[config.mk]
export PLATFORM = asap7
export DESIGN_NAME = fetch_ctrl
export DESIGN_NICKNAME = d
export VERILOG_FILES = /design/src/rtl/fetch_ctrl.sv
export SDC_FILE = /design/constraint.sdc
export NUM_CORES = 1
export LEC_CHECK = 0
export BUFFER_PORTS_ARGS = -buffer_cell BUFx2_ASAP7_75t_R
export CORE_MARGIN = 1
export CORE_UTILIZATION = 28
export CORNER = BC
export CTS_BUF_LIST = BUFx4_ASAP7_75t_R BUFx8_ASAP7_75t_R
export CTS_CLUSTER_DIAMETER = 15
export DETAILED_ROUTE_END_ITERATION = 10
export HOLD_SLACK_MARGIN = 8.0
export PLACE_DENSITY = 0.57
export SLEW_MARGIN = 20
export SYNTH_ARGS = -nofsm -noshare
export SYNTH_HDL_FRONTEND = slang
export SYNTH_SLANG_ARGS = --single-unit
[constraint.sdc]
# times in ps, capacitances in fF
create_clock -name clk -period 273 [get_ports clk]
set_input_delay 54.6 -clock clk [delete_from_list [all_inputs] [get_ports clk]]
set_output_delay 54.6 -clock clk [all_outputs]
set_load 1 [all_outputs]
[src/rtl/fetch_ctrl.sv]
// Chronos instruction-fetch sequencer: owns the PC, runs a one-outstanding
// inst_mem handshake and feeds IF/ID from a small {pc,inst} queue.
// Optional perf counters are built only when FETCH_PERF_CNT_EN is defined.
module fetch_ctrl #(
    parameter logic [31:0] RESET_PC  = 32'h0000_0000,
    parameter logic [31:0] NOP_INST  = 32'h0000_0013,
    parameter int unsigned BUF_DEPTH = 2
) (
    input  logic        clk,
    input  logic        rst,
    output logic [31:0] fetch_addr,
    output logic        fetch_req,
    input  logic        fetch_data_valid,
    input  logic [31:0] request_data,
    input  logic        stall,
    input  logic        redirect,
    input  logic [31:0] redirect_pc,
    output logic [31:0] ifid_inst,
    output logic [31:0] ifid_pc,
    output logic        ifid_valid,
    output logic        kill,
    output logic [31:0] perf_fetched,
    output logic [31:0] perf_stalls
);
    localparam int PTR_W = $clog2(BUF_DEPTH);
    localparam int CNT_W = PTR_W + 1;

    typedef enum logic [1:0] {S_IDLE, S_REQ, S_WAIT, S_FLUSH} state_e;
    typedef struct packed {
        logic [31:0] pc;
        logic [31:0] inst;
    } entry_t;

    state_e             state_q, state_d;
    logic [31:0]        pc_q, pc_d;
    logic [31:0]        tgt_q, tgt_d;
    logic [31:0]        last_pc_q, last_pc_d;
    logic [PTR_W-1:0]   rd_q, rd_d, wr_q, wr_d;
    logic [CNT_W-1:0]   cnt_q, cnt_d;
    entry_t             buf_q [BUF_DEPTH];
    logic               full, empty, push, pop;
    logic [31:0]        tgt_in;
    logic               unused_lsb;

    assign tgt_in     = {redirect_pc[31:2], 2'b00};
    assign unused_lsb = ^redirect_pc[1:0];
    assign full       = (cnt_q == CNT_W'(BUF_DEPTH));
    assign empty      = (cnt_q == '0);
    assign pop        = !empty && !stall && !redirect;

    // The PC only advances on an accepted response, so it doubles as the held request address.
    assign fetch_addr = pc_q;
    assign kill       = redirect && rst;

    always_comb begin
        state_d   = state_q;
        pc_d      = pc_q;
        tgt_d     = tgt_q;
        fetch_req = 1'b0;
        push      = 1'b0;
        case (state_q)
            S_IDLE: begin
                state_d = S_REQ;
                if (redirect) pc_d = tgt_in;
            end
            S_REQ: begin
                if (redirect) begin
                    pc_d = tgt_in;
                end else if (!full) begin
                    fetch_req = 1'b1;
                    state_d   = S_WAIT;
                end
            end
            S_WAIT: begin
                fetch_req = 1'b1;
                if (redirect) begin
                    if (fetch_data_valid) begin
                        pc_d    = tgt_in;
                        state_d = S_REQ;
                    end else begin
                        tgt_d   = tgt_in;
                        state_d = S_FLUSH;
                    end
                end else if (fetch_data_valid) begin
                    push    = 1'b1;
                    pc_d    = pc_q + 32'd4;
                    state_d = S_REQ;
                end
            end
            S_FLUSH: begin
                // Keep the stale request alive until inst_mem answers, then drop it.
                fetch_req = 1'b1;
                if (fetch_data_valid) begin
                    pc_d    = redirect ? tgt_in : tgt_q;
                    state_d = S_REQ;
                end else if (redirect) begin
                    tgt_d = tgt_in;
                end
            end
            default: state_d = S_IDLE;
        endcase
    end

    always_comb begin
        rd_d      = rd_q;
        wr_d      = wr_q;
        cnt_d     = cnt_q;
        last_pc_d = last_pc_q;
        if (redirect) begin
            rd_d  = '0;
            wr_d  = '0;
            cnt_d = '0;
        end else begin
            if (push) wr_d = wr_q + PTR_W'(1);
            if (pop) begin
                rd_d      = rd_q + PTR_W'(1);
                last_pc_d = buf_q[rd_q].pc;
            end
            cnt_d = cnt_q + CNT_W'(push) - CNT_W'(pop);
        end
    end

    always_ff @(posedge clk or negedge rst) begin
        if (!rst) begin
            state_q   <= S_IDLE;
            pc_q      <= RESET_PC;
            tgt_q     <= RESET_PC;
            last_pc_q <= RESET_PC;
            rd_q      <= '0;
            wr_q      <= '0;
            cnt_q     <= '0;
        end else begin
            state_q   <= state_d;
            pc_q      <= pc_d;
            tgt_q     <= tgt_d;
            last_pc_q <= last_pc_d;
            rd_q      <= rd_d;
            wr_q      <= wr_d;
            cnt_q     <= cnt_d;
        end
    end

    always_ff @(posedge clk) begin
        if (push) buf_q[wr_q] <= '{pc: pc_q, inst: request_data};
    end

    assign ifid_valid = !empty;
    assign ifid_inst  = empty ? NOP_INST  : buf_q[rd_q].inst;
    assign ifid_pc    = empty ? last_pc_q : buf_q[rd_q].pc;

`ifdef FETCH_PERF_CNT_EN
    logic [31:0] perf_fetched_q, perf_stalls_q;

    always_ff @(posedge clk or negedge rst) begin
        if (!rst) begin
            perf_fetched_q <= '0;
            perf_stalls_q  <= '0;
        end else begin
            if (push)           perf_fetched_q <= perf_fetched_q + 32'd1;
            if (stall && !empty) perf_stalls_q <= perf_stalls_q + 32'd1;
        end
    end

    assign perf_fetched = perf_fetched_q;
    assign perf_stalls  = perf_stalls_q;
`else
    assign perf_fetched = 32'h0;
    assign perf_stalls  = 32'h0;
`endif
endmodule

; Word level (Yosys, flattened, before mapping)
; Memories as Yosys holds them, arrays and structs flattened.
; Cells that the tools add are included.
[classes]
n_addsub = 5
eq_ne = 12
muxes = 32
bitwise = 1
n_reduce_logical = 17
[ops]
columns = operator, n
row1 = $mux 32, 11
row2 = $pmux 32 s3, 1
row3 = $pmux 32 s2, 1
row4 = $add 32x3->32 const B, 1
row5 = $ne 2x2->1 const B, 7
row6 = $mux 2, 6
row7 = $mux 1, 11
row8 = $pmux 2 s4, 1
row9 = $eq 2x2->1 const B, 3
row10 = $reduce_bool 2->1, 3
row11 = $logic_not 2->1, 2
row12 = $reduce_and 2->1, 2
row13 = $reduce_and 4->1, 1
row14 = $reduce_or 2->1, 2
row15 = $logic_and 1x1->1, 3
row16 = $logic_not 1->1, 3
row17 = $reduce_and 3->1, 1
row18 = $add 1x1->1 const B, 2
row19 = $add 2x1->2, 1
row20 = $eq 2x1->1 const B, 1
row21 = $ne 2x1->1 const B, 1
row22 = $pmux 1 s2, 1
row23 = $sub 2x1->2, 1
row24 = $not 1->1, 1
[word_totals]
regBits = 102
mem_bits_rw = 128
in_bits = 69
elab_cells = 75
memories = 1
[mem_list]
columns = name, depth, width, read_ports, rd_ports_with_merged_regs, write_ports, line_no
row1 = buf_q, 2, 64, 1, 0, 1, 40  ; entry_t buf_q [BUF_DEPTH];

; Longest topological paths before layout
; Gate-level depths: netlist of the first run.
[depth]
word_depth = 6
mapped_depth = 8

; Worst setup path after synthesis of the first run
; No wires, ideal clock.
[synth_path]
path_kind = register to register
start = reg pc_q[15], in the netlist fetch_addr[15]
end = reg pc_q[31], in the netlist fetch_addr[31]
setup_time_ps = 15.5
arrival_ps = 210.7
setup_slack_ps = 46.8
path_stages_with_launch = 8
synth_period_minus_slack_ps = 226.2
cell_sequence = DFFASRHQNx1 -> OR3x1 -> BUFx6f -> OR5x1 -> BUFx3 -> OR4x1 -> AO21x1 -> AOI22x1
[synth_between]
elab_chain_cells = 4
[synth_lines]
columns = element, line_no
row1 = start: declaration, 35  ; logic [31:0] pc_q, pc_d;
row2 = start signal: assignment, 134  ; pc_q <= pc_d;
row3 = $add 32x3->32, 86  ; pc_d = pc_q + 32'd4;
row4 = $mux 32, 84  ; end else if (fetch_data_valid) begin
row5 = $mux 32, 76  ; if (redirect) begin
row6 = $pmux 32 s3, 61  ; case (state_q)
; No other way between the ends. The select of a mux whose other input is x is not followed.
; A chain may end at the register's enable or synchronous reset.

; Final worst setup path of the first run
[layout_path]
start = reg cnt_q[1]
end = out ifid_pc[14]
[layout_between]
elab_chain_cells = 2
[layout_lines]
columns = element, line_no
row1 = start: declaration, 39  ; logic [CNT_W-1:0] cnt_q, cnt_d;
row2 = start signal: assignment, 139  ; cnt_q <= cnt_d;
row3 = $logic_not 2->1, 48  ; assign empty = (cnt_q == '0);
row4 = $mux 32, 149  ; assign ifid_pc = empty ? last_pc_q : buf_q[rd_q].pc;
row5 = end: declaration, 19  ; output logic [31:0] ifid_pc,
; No other way between the ends.

==> flow_summary_export.csv, run 1 <==
group,metric,value,unit
run_status,status,"finished, violations left",
run_status,violations,"setup timing",
timing,setup_viol,2,
timing,fin_crit,275,ps
place,gp_congestion,0.549,
cells_and_area,fill_cells,2792,
worst_setup_path,cpMostUsedCell,"BUFx6f",
timing,max_slew_margin,0.460,
synthesis,synth_seq_area_share,0.449,
synthesis,synth_area_leader_cell,"DFFASRHQNx1",
cells_and_area,ff_latch_area,76.0,sq um
routing,wl,4180,microns
worst_setup_path,cp-end-kind,"primary output",
timing,fmax,3640,MHz
worst_setup_path,slowest_stage,"DFFASRHQNx1",
clock_network,clock_sinks,230,
routing,vias_per_cell,6.72,
place,dp_cells,1670,
cells_and_area,antennaDiodeCount,0,
cells_and_area,drive_gt1_frac,0.351,
synthesis,syn_area,169,sq um
global_route,grt_use_total,0.0676,
power_and_ir_drop,p_leak,0.121,uW
clock_network,clk-insertion-delay-late,66,ps
floorplanning,core-area,596,sq um
cells_and_area,final_common_cell,"BUFx2",
global_route,grt_max_degree,103,
place,place.port_buffers,165,
routing,num_vias,12200,
worst_setup_path,crit_chain,"NAND2x2, BUFx6f, BUFx6f, BUFx6f, NOR2x2, AO21x1, BUFx3",
cells_and_area,syn_to_final_growth,21.4,%
synthesis,synth-warning-count,1,
power_and_ir_drop,ir_drop,5.29,mV
hold_path,hold_class,"in2reg",
flow_run,drv_cap,0,
clock_network,cts.htree.levels,1,
routing,drc,0,
cells_and_area,finalNonFillerCells,1812,
timing,slew_violations,0,
clock_network,cts_root_buf,"BUFx8",
power_and_ir_drop,p_per_area,28500,mW/mm^2
floorplanning,die_w,26.6,microns
global_route,grt_pass1_wl,6160,microns
timing,fin_crit_sh,1.01,
routing,drtPass1Iterations,3,
worst_setup_path,crit_fanout,6,
clock_network,cts_buffers,29,
global_route,grt_pass1_vias,11000,
synthesis,postSynthCellCount,1270,
floorplanning,rows,90,
global_route,overflow,0,
place,post-dp-hpwl,2840,microns
worst_setup_path,max_stage_delay,49,ps
routing,ant_nets,0,
cells_and_area,nets,1680,
worst_setup_path,worst-setup-path-type,"reg2out",
floorplanning,die_area,707,sq um
floorplanning,die_h,26.6,microns
synthesis,ys_ff_latch,230,
clock_network,cts_buffer_depth,3,
routing,routedWlPerCell,2.30,microns
worst_setup_path,cp-start-kind,"flip-flop",
timing,rsz0062_at_grt,"true",
floorplanning,start_util,0.284,
synthesis,synth_area_leaders,"DFFASRHQNx1, DFFHQNx1, AO21x1, NOR2x1, NAND2x1",
synthesis,synth_top_area_frac,0.229,
synthesis,synthDistinctLibCells,37,
timing,final_hold_viol_count,0,
synthesis,synth_async_sr_flop_share,0.443,
synthesis,synth-main-ff-cell,"DFFHQNx1",
clock_network,cts_tree,"done",
cells_and_area,multi_input_area,78.6,sq um
timing,skew,5.13,ps
power_and_ir_drop,power.total,5860,uW
routing,dr.first_iter.drc_count,271,
synthesis,syn_area_per_cell,0.133,sq um
clock_network,path_clk_slew,12,ps
cells_and_area,final_cell_mix,"BUFx2, AO21x1, NOR2x1",
timing,fin_ws,-1.95,ps
worst_setup_path,crit_required,218,ps
timing,tightestPinTransition,173,ps
floorplanning,ios,232,
worst_setup_path,arrival,220,ps
[synth_stat cells (6+ instances only)]
master         n
DFFHQNx1     128
NOR2x1       154
BUFx4f         8
OA211x2       35
BUFx3         12
OAI21x1       10
AO21x1       186
NAND2x1      112
OR2x2          6
OR4x1         13
OAI22x1       15
AOI21x1       38
OA21x2        78
BUFx2        128
AND2x2        70
DFFASRHQNx1  102
AND3x1         7
OR3x1         22
INVx1         86
AOI22x1       15
OA22x2        13
[worst max-delay path: cells and delay by family (launching register included)]
kind	cells	cell delay [ps]
buf+inv	4	61
flops	1	49
compound gates	1	20
simple gates	2	22
[timing repair]
action                     in CTS  in global routing
gates resized for setup        33                 75
setup endpoints to repair      65                 63
hold buffers                   58                  1
hold endpoints to repair       71                  1
pin swaps                      20                 38
setup buffers                  11                  6
cloned                          5                  9
[report_power, final]
group	switching [uW]	leakage [uW]	internal, uW
registers	442	0.0309	2080
clock network	490	0.00597	607
logic	1010	0.0844	1230
total	1940	0.121	3920
[state kept, by name (all words and copies together), names as in the netlist]
name,flops
wr_q,1
fetch_addr,32
state_q,2
tgt_q,32
last_pc_q,32
rd_q,1
buf_q,128
cnt_q,2
[per-stage QoR]
step	instance area [sq um]	hold slack, ps	setup slack (ps)	util	TNS [ps]
after CTS	201	8.24	-1.25	0.337	-2.75
after detailed placement	187	40.8	29.5	0.314	0
final	205	13.4	-1.95	0.345	-3.31
after global routing	205	9.79	-10.1	0.345	-279
after floorplan	176	37.7	46.8	-	0
after global placement	187	41.5	30.8	0.314	0
[cell families after synthesis]
| kind of cell | count (synthesis) | synth area share |
|---|---|---|
| flip-flops | 230 | 0.449 |
| AO/OA/AOI/OAI | 403 | 0.249 |
| other | 2 | 0.000517 |
| buffers and inverters | 237 | 0.0917 |
| AND/OR/NAND/NOR | 396 | 0.208 |
| XOR/XNOR | 2 | 0.00190 |
[metal layers]
metal,up-vias,part of all wire,track usage,routed length [microns]
M3,673,0.45,0.125,1880
M7,-,0,0,0
M2,6656,0.41,0.168,1730
M6,0,0,0,0
M4,153,0.097,0.0242,406
M5,0,0.038,0.0151,157
M1,4689,-,-,-
[layout make-up]
| class | instances | area share |
|---|---|---|
| clock buffers | 39 | 0.0307 |
| clock inverters | 13 | 0.00433 |
| inverters | 86 | 0.0185 |
| multi-input cells | 801 | 0.383 |
| flip-flops and latches | 230 | 0.370 |
| well taps | 180 | 0.0255 |
| tie cells | 166 | 0.0353 |
| repair buffers | 297 | 0.133 |
[path summary, 6_finish.rpt]
check | depth (start not counted) | from | endpoint | slack (ps)
hold / removal | 3 | redirect_pc[4] | tgt_q[4]$_DFFE_PN0P_ | 13
hold reg to reg | 1 | tgt_q[1]$_DFFE_PN0P_ | tgt_q[1]$_DFFE_PN0P_ | 42
max in group asynchronous | 2 | rst | fetch_addr[24]$_DFFE_PN0P_ | 209
setup reg to reg | 5 | fetch_addr[8]$_DFFE_PN0P_ | fetch_addr[20]$_DFFE_PN0P_ | 33
min in group asynchronous | 2 | rst | tgt_q[5]$_DFFE_PN0P_ | 16
setup / recovery | 7 | cnt_q[1]$_DFF_PN0_ | ifid_pc[14] | -2
No activity file was read; power rests on OpenSTA's default activity.
==> run 2: changes to the inputs <==
--- a/config.mk
+++ b/config.mk
@@ -6,6 +6,7 @@
 export NUM_CORES = 1
 export LEC_CHECK = 0
 export BUFFER_PORTS_ARGS = -buffer_cell BUFx2_ASAP7_75t_R
+export CAP_MARGIN = 0
 export CORE_MARGIN = 1
 export CORE_UTILIZATION = 28
 export CORNER = BC
==> constraint.sdc (replaced) <==
# times in ps, capacitances in fF
create_clock -name clk -period 273 [get_ports clk]
set_input_delay 27.3 -clock clk [delete_from_list [all_inputs] [get_ports clk]]
set_output_delay 27.3 -clock clk [all_outputs]
set_load 1 [all_outputs]
==> run 2 against run 1 <==
  * The run now ends clean
  * Clock power about the same
  * Highest routed layer unchanged
  * Worst setup slack improved by 10 ps
  * Sequential cell count unchanged
  * Largest cell class unchanged
  * Via count increased by 4.9%
  * First-iteration DRC count decreased by 7.4%
  * Largest power group unchanged
  * Design area increased by 2.1%
  * Sequential power about the same
  * Register-to-register slack about the same
  * Critical path depth decreased by 3
==> flow_summary_export.csv, run 2 (synthesis gave the netlist of run 1 again) <==
group,metric,value,unit
floorplanning,ios,232,
global_route,grt_max_degree,103,
timing,skew,6.57,ps
routing,num_vias,12800,
worst_setup_path,cp-start-kind,"flip-flop",
routing,vias_per_cell,6.59,
cells_and_area,final_common_cell,"BUFx2",
worst_setup_path,critPathTopFamily,"buffers and inverters",
worst_setup_path,cp-end-kind,"primary output",
routing,drc,0,
routing,drtPass1Iterations,3,
worst_setup_path,crit_fanout,35,
place,gp_congestion,0.549,
worst_setup_path,critPathCapture,"ifid_inst[27]",
routing,top_layer,"M5",
global_route,grt_pass1_vias,11700,
timing,setup_viol,0,
cells_and_area,postLayoutCoreUtil,0.352,
global_route,grt_pass1_wl,6270,microns
floorplanning,die_w,26.6,microns
clock_network,cts_tree,"done",
cells_and_area,syn_to_final_growth,24.0,%
timing,fin_crit,265,ps
clock_network,cts_buffers,28,
power_and_ir_drop,ir_drop,5.07,mV
clock_network,cts_buffer_depth,3,
clock_network,path_clk_slew,12,ps
worst_setup_path,arrival,237,ps
cells_and_area,largest_register_ffs,128,
timing,max_slew_margin,0.401,
worst_setup_path,path_buf_inv,2,
worst_setup_path,max_stage_delay,49,ps
routing,route.m3.wl,1860,microns
worst_setup_path,critical_path_depth,4,
worst_setup_path,slowest_stage,"DFFASRHQNx1",
worst_setup_path,crit_path_start,"cnt_q[0]$_DFF_PN0_",
global_route,grt_use_total,0.0682,
floorplanning,die_area,707,sq um
routing,routedWlPerCell,2.12,microns
cells_and_area,final_cell_mix,"BUFx2, AO21x1, NOR2x1",
routing,wl,4110,microns
global_route,overflow,0,
timing,tightestPinTransition,192,ps
floorplanning,start_util,0.284,
hold_path,hold_class,"in2reg",
floorplanning,rows,90,
run_status,status,"finished, final reports clean",
cells_and_area,nets,1805,
timing,final_hold_viol_count,0,
clock_network,cts.htree.levels,1,
cells_and_area,top_register,"buf_q",
place,place.port_buffers,165,
clock_network,clk-insertion-delay-late,68,ps
worst_setup_path,reg2reg_slack,33,ps
worst_setup_path,reg2reg_depth,5,
clock_network,clock_sinks,230,
worst_setup_path,crit_chain,"NAND2x2, BUFx4, OA211x2, BUFx2",
routing,m4_wirelength,384,microns
floorplanning,die_h,26.6,microns
routing,dr.first_iter.drc_count,251,
power_and_ir_drop,p_leak,0.115,uW
power_and_ir_drop,p_per_area,28300,mW/mm^2
cells_and_area,drive_gt1_frac,0.391,
routing,wl_m2,1720,microns
worst_setup_path,regToRegStartpoint,"fetch_addr[19]$_DFFE_PN0P_",
worst_setup_path,crit_required,246,ps
floorplanning,core-area,596,sq um
flow_run,drv_cap,0,
timing,fmax,3780,MHz
worst_setup_path,r2r_end,"fetch_addr[31]$_DFFE_PN0P_",
cells_and_area,antennaDiodeCount,0,
routing,ant_nets,0,
clock_network,cts_root_buf,"BUFx8",
timing,rsz0062_at_grt,"true",
timing,slew_violations,0,
timing,hold_ws,11.5,ps
timing,fin_crit_sh,0.970,
place,post-dp-hpwl,2820,microns
worst_setup_path,worst-setup-path-type,"reg2out",
## run 2: cell count changes in the layout (fill, tap and decap cells not counted), sizes merged
cell,change
BUF,+130
CKINVDC,+1
INV,-7
## run 2: worst register-to-register path, stage delays in order (launching register included)
cell         delay, ps
DFFASRHQNx1         54
OR4x2               45
OR5x1               54
OR4x1               40
AO21x1              22
AOI22x1             10
## run 2: routing by layer
| layer | GRT usage | up-vias |
|---|---|---|
| M1 | - | 4938 |
| M2 | 0.167 | 7022 |
| M3 | 0.129 | 658 |
| M4 | 0.0226 | 145 |
| M5 | 0.0143 | 0 |
| M6 | 0 | 0 |
| M7 | 0 | - |
## run 2: how the worst min path moves through the flow
stage,end,from,cells after the start,slack (ps)
floorplan,cnt_q[0]$_DFF_PN0_,rst,0,10
global placement,tgt_q[0]$_DFFE_PN0P_,tgt_q[0]$_DFFE_PN0P_,1,42
detailed placement,fetch_addr[5]$_DFFE_PN0P_,fetch_addr[5]$_DFFE_PN0P_,1,42
CTS,buf_q[1][24]$_DFFE_PP_,request_data[24],5,8
global route,fetch_addr[3]$_DFFE_PN0P_,redirect_pc[3],5,8
finish,fetch_addr[3]$_DFFE_PN0P_,redirect_pc[3],5,12
## run 2: layout make-up
type | count | area, sq um
clock inverter | 7 | 0.685
clock buffer | 43 | 6.43
tap | 180 | 5.25
sequential | 230 | 76.0
multi-input combinational | 801 | 77.8
inverter | 86 | 3.78
timing repair buffer | 423 | 32.6
tie | 166 | 7.26
fill | 2789 | 386
## run 2: what timing repair did
action / 4_1_cts / 5_1_grt
resized for setup: 3 / 7
setup buffers: 0 / 3
pin swaps: 0 / 2
hold buffers: 220 / 2
endpoints found under the hold margin: 220 / 2
setup endpoints to repair: 16 / 62
## run 2: power by group
part	switching (uW)	leakage [uW]	internal [uW]
Combinational	1040	0.0789	1320
Sequential	434	0.0309	2080
Clock	475	0.00575	603
## run 2: through the flow
stage | std cells | power [uW] | instance area (sq um) | TNS, ps | setup slack, ps
3_3_place_gp | 1661 | 4660 | 186 | 0 | 40.2
2_1_floorplan | 1434 | 4200 | 176 | 0 | 46.8
4_1_cts | 1931 | 5980 | 209 | -0.279 | -0.279
6_report | 1936 | 5950 | 210 | 0 | 8.27
5_1_grt | 1936 | 6190 | 210 | -9.38 | -2.70
3_5_place_dp | 1661 | 4680 | 186 | 0 | 38.4
==> run 3: changes to the inputs <==
--- a/config.mk
+++ b/config.mk
@@ -10,7 +10,7 @@
 export CORE_MARGIN = 1
 export CORE_UTILIZATION = 28
 export CORNER = BC
-export CTS_BUF_LIST = BUFx4_ASAP7_75t_R BUFx8_ASAP7_75t_R
+export CTS_BUF_LIST = BUFx16f_ASAP7_75t_R
 export CTS_CLUSTER_DIAMETER = 15
 export DETAILED_ROUTE_END_ITERATION = 10
 export HOLD_SLACK_MARGIN = 8.0
==> run 3 against run 2 <==
  * First-iteration DRC count fell by 29%
  * Via count fell by 3.4%
  * Clock-buffer cell count fell by 29
  * Design area fell by 2.8%
  * Total power fell by 3.1%
  * Register-to-register slack barely moved
  * Fmax rose by 1.2%
==> flow_summary_export.csv, run 3 (synthesis gave the netlist of run 1 again) <==
group,metric,value,unit
cells_and_area,final_cell_mix,"BUFx2, AO21x1, NOR2x1",
timing,fin_crit,261,ps
routing,routedWlPerCell,2.16,microns
routing,m4_wirelength,403,microns
worst_setup_path,cp-start-kind,"flip-flop",
worst_setup_path,crit_chain,"NAND2x2, BUFx6f, OA211x2, BUFx2",
clock_network,clk-insertion-delay-late,58,ps
cells_and_area,final_common_cell,"BUFx2",
worst_setup_path,cp-end-kind,"primary output",
cells_and_area,largest_register_ffs,128,
power_and_ir_drop,ir_drop,6.02,mV
clock_network,cts.htree.levels,1,
clock_network,clock_sinks,230,
timing,fmax,3820,MHz
floorplanning,start_util,0.284,
timing,final_hold_viol_count,0,
routing,wl_m2,1700,microns
timing,slew_violations,0,
routing,route.m3.wl,1790,microns
timing,skew,7.23,ps
floorplanning,rows,90,
cells_and_area,finalInstanceArea,204,sq um
flow_run,drv_cap,0,
cells_and_area,antennaDiodeCount,0,
power_and_ir_drop,p_per_area,28300,mW/mm^2
worst_setup_path,max_stage_delay,54,ps
place,gp_congestion,0.549,
floorplanning,die_area,707,sq um
hold_path,hold_class,"in2async",
cells_and_area,drive_gt1_frac,0.363,
routing,wl,4020,microns
floorplanning,die_h,26.6,microns
timing,max_slew_margin,0.445,
clock_network,cts_root_buf,"BUFx16f",
cells_and_area,syn_to_final_growth,20.5,%
routing,drtPass1Iterations,4,
worst_setup_path,worst-setup-path-type,"reg2out",
clock_network,cts_buffer_depth,3,
routing,dr.first_iter.drc_count,178,
cells_and_area,postLayoutCoreUtil,0.342,
cells_and_area,fill_cells,2792,
place,place.port_buffers,165,
worst_setup_path,crit_fanout,62,
timing,tightestPinTransition,178,ps
global_route,grt_use_m3,0.126,
global_route,grtUsagem2,0.168,
global_route,grt_pass1_wl,6130,microns
floorplanning,core-area,596,sq um
global_route,overflow,0,
cells_and_area,top_register,"buf_q",
power_and_ir_drop,power.total,5760,uW
clock_network,path_clk_slew,16,ps
worst_setup_path,slowest_stage,"OA211x2",
floorplanning,ios,232,
floorplanning,die_w,26.6,microns
clock_network,cts_tree,"done",
clock_network,cts_buffers,14,
timing,fin_crit_sh,0.958,
timing,setup_viol,0,
routing,drc,0,
timing,hold_ws,4.33,ps
place,post-dp-hpwl,2820,microns
worst_setup_path,arrival,234,ps
global_route,m4_usage,0.0221,
global_route,top_usage_layer,"M2",
routing,ant_nets,0,
routing,vias_per_cell,6.64,
cells_and_area,nets,1738,
global_route,grt_pass1_vias,11300,
global_route,grt_max_degree,103,
run_status,status,"finished, final reports clean",
global_route,grt_use_total,0.0668,
place,dpl_cell_area,186,sq um
worst_setup_path,crit_required,246,ps
routing,num_vias,12300,
power_and_ir_drop,p_leak,0.112,uW
## run 3: changes by cell type in the layout (fill, tap and decap cells not counted), sizes merged
cell | before | now
BUF | 466 | 384
INV | 92 | 95
## run 3: power by group
part	switching (uW)	leakage, uW	internal, uW
clock	483	0.00511	489
combinational	1020	0.0759	1260
sequential	433	0.0309	2070
total	1940	0.112	3820
## run 3: final timing paths
| kind | startpoint | end | slack [ps] | cells after the start |
|---|---|---|---|---|
| max in group asynchronous | rst | last_pc_q[23]$_DFFE_PN0P_ | 212 | 3 |
| hold reg to reg | fetch_addr[5]$_DFFE_PN0P_ | fetch_addr[5]$_DFFE_PN0P_ | 41 | 1 |
| hold / removal | rst | tgt_q[2]$_DFFE_PN0P_ | 4 | 3 |
| setup reg to reg | fetch_addr[11]$_DFFE_PN0P_ | fetch_addr[20]$_DFFE_PN0P_ | 32 | 5 |
| setup / recovery | cnt_q[0]$_DFF_PN0_ | ifid_inst[7] | 12 | 4 |
| min in group clk | request_data[21] | buf_q[1][21]$_DFFE_PP_ | 10 | 4 |
## run 3: critical path: cells and delay by family (launching register included)
kind            cells  cell delay [ps]
compound gates      1               54
simple gates        1               10
flops               1               50
buf+inv             2               37
## run 3: per-layer routing
layer / up-vias / share of wire
M3: 649 / 0.45
M7: - / 0
M5: 0 / 0.029
M1: 4792 / -
M4: 123 / 0.10
M2: 6769 / 0.42
M6: 0 / 0
## run 3: cell type report
class                      count  area (sq um)  area share
clock buffer                  14          4.49      0.0220
clock inverter                10         0.948     0.00465
inverter                      86          3.78      0.0185
multi-input combinational    801          77.7       0.381
sequential                   230          76.0       0.373
tap                          180          5.25      0.0257
tie                          166          7.26      0.0356
timing repair buffer         370          28.5       0.140
## run 3: repair_timing
item,in CTS,in global routing
hold endpoints to repair,163,1
endpoints found under the setup margin,0,34
setup buffers,0,2
resized for setup,0,2
hold buffers,169,1
## run 3: metrics by stage
step           worst slack [ps]  setup TNS (ps)  instances
2_1_floorplan              46.8               0       1434
3_3_place_gp               40.2               0       1661
3_5_place_dp               38.4               0       1661
4_1_cts                    5.03               0       1854
5_1_grt                  -0.248          -0.248       1857
6_report                   11.5               0       1857
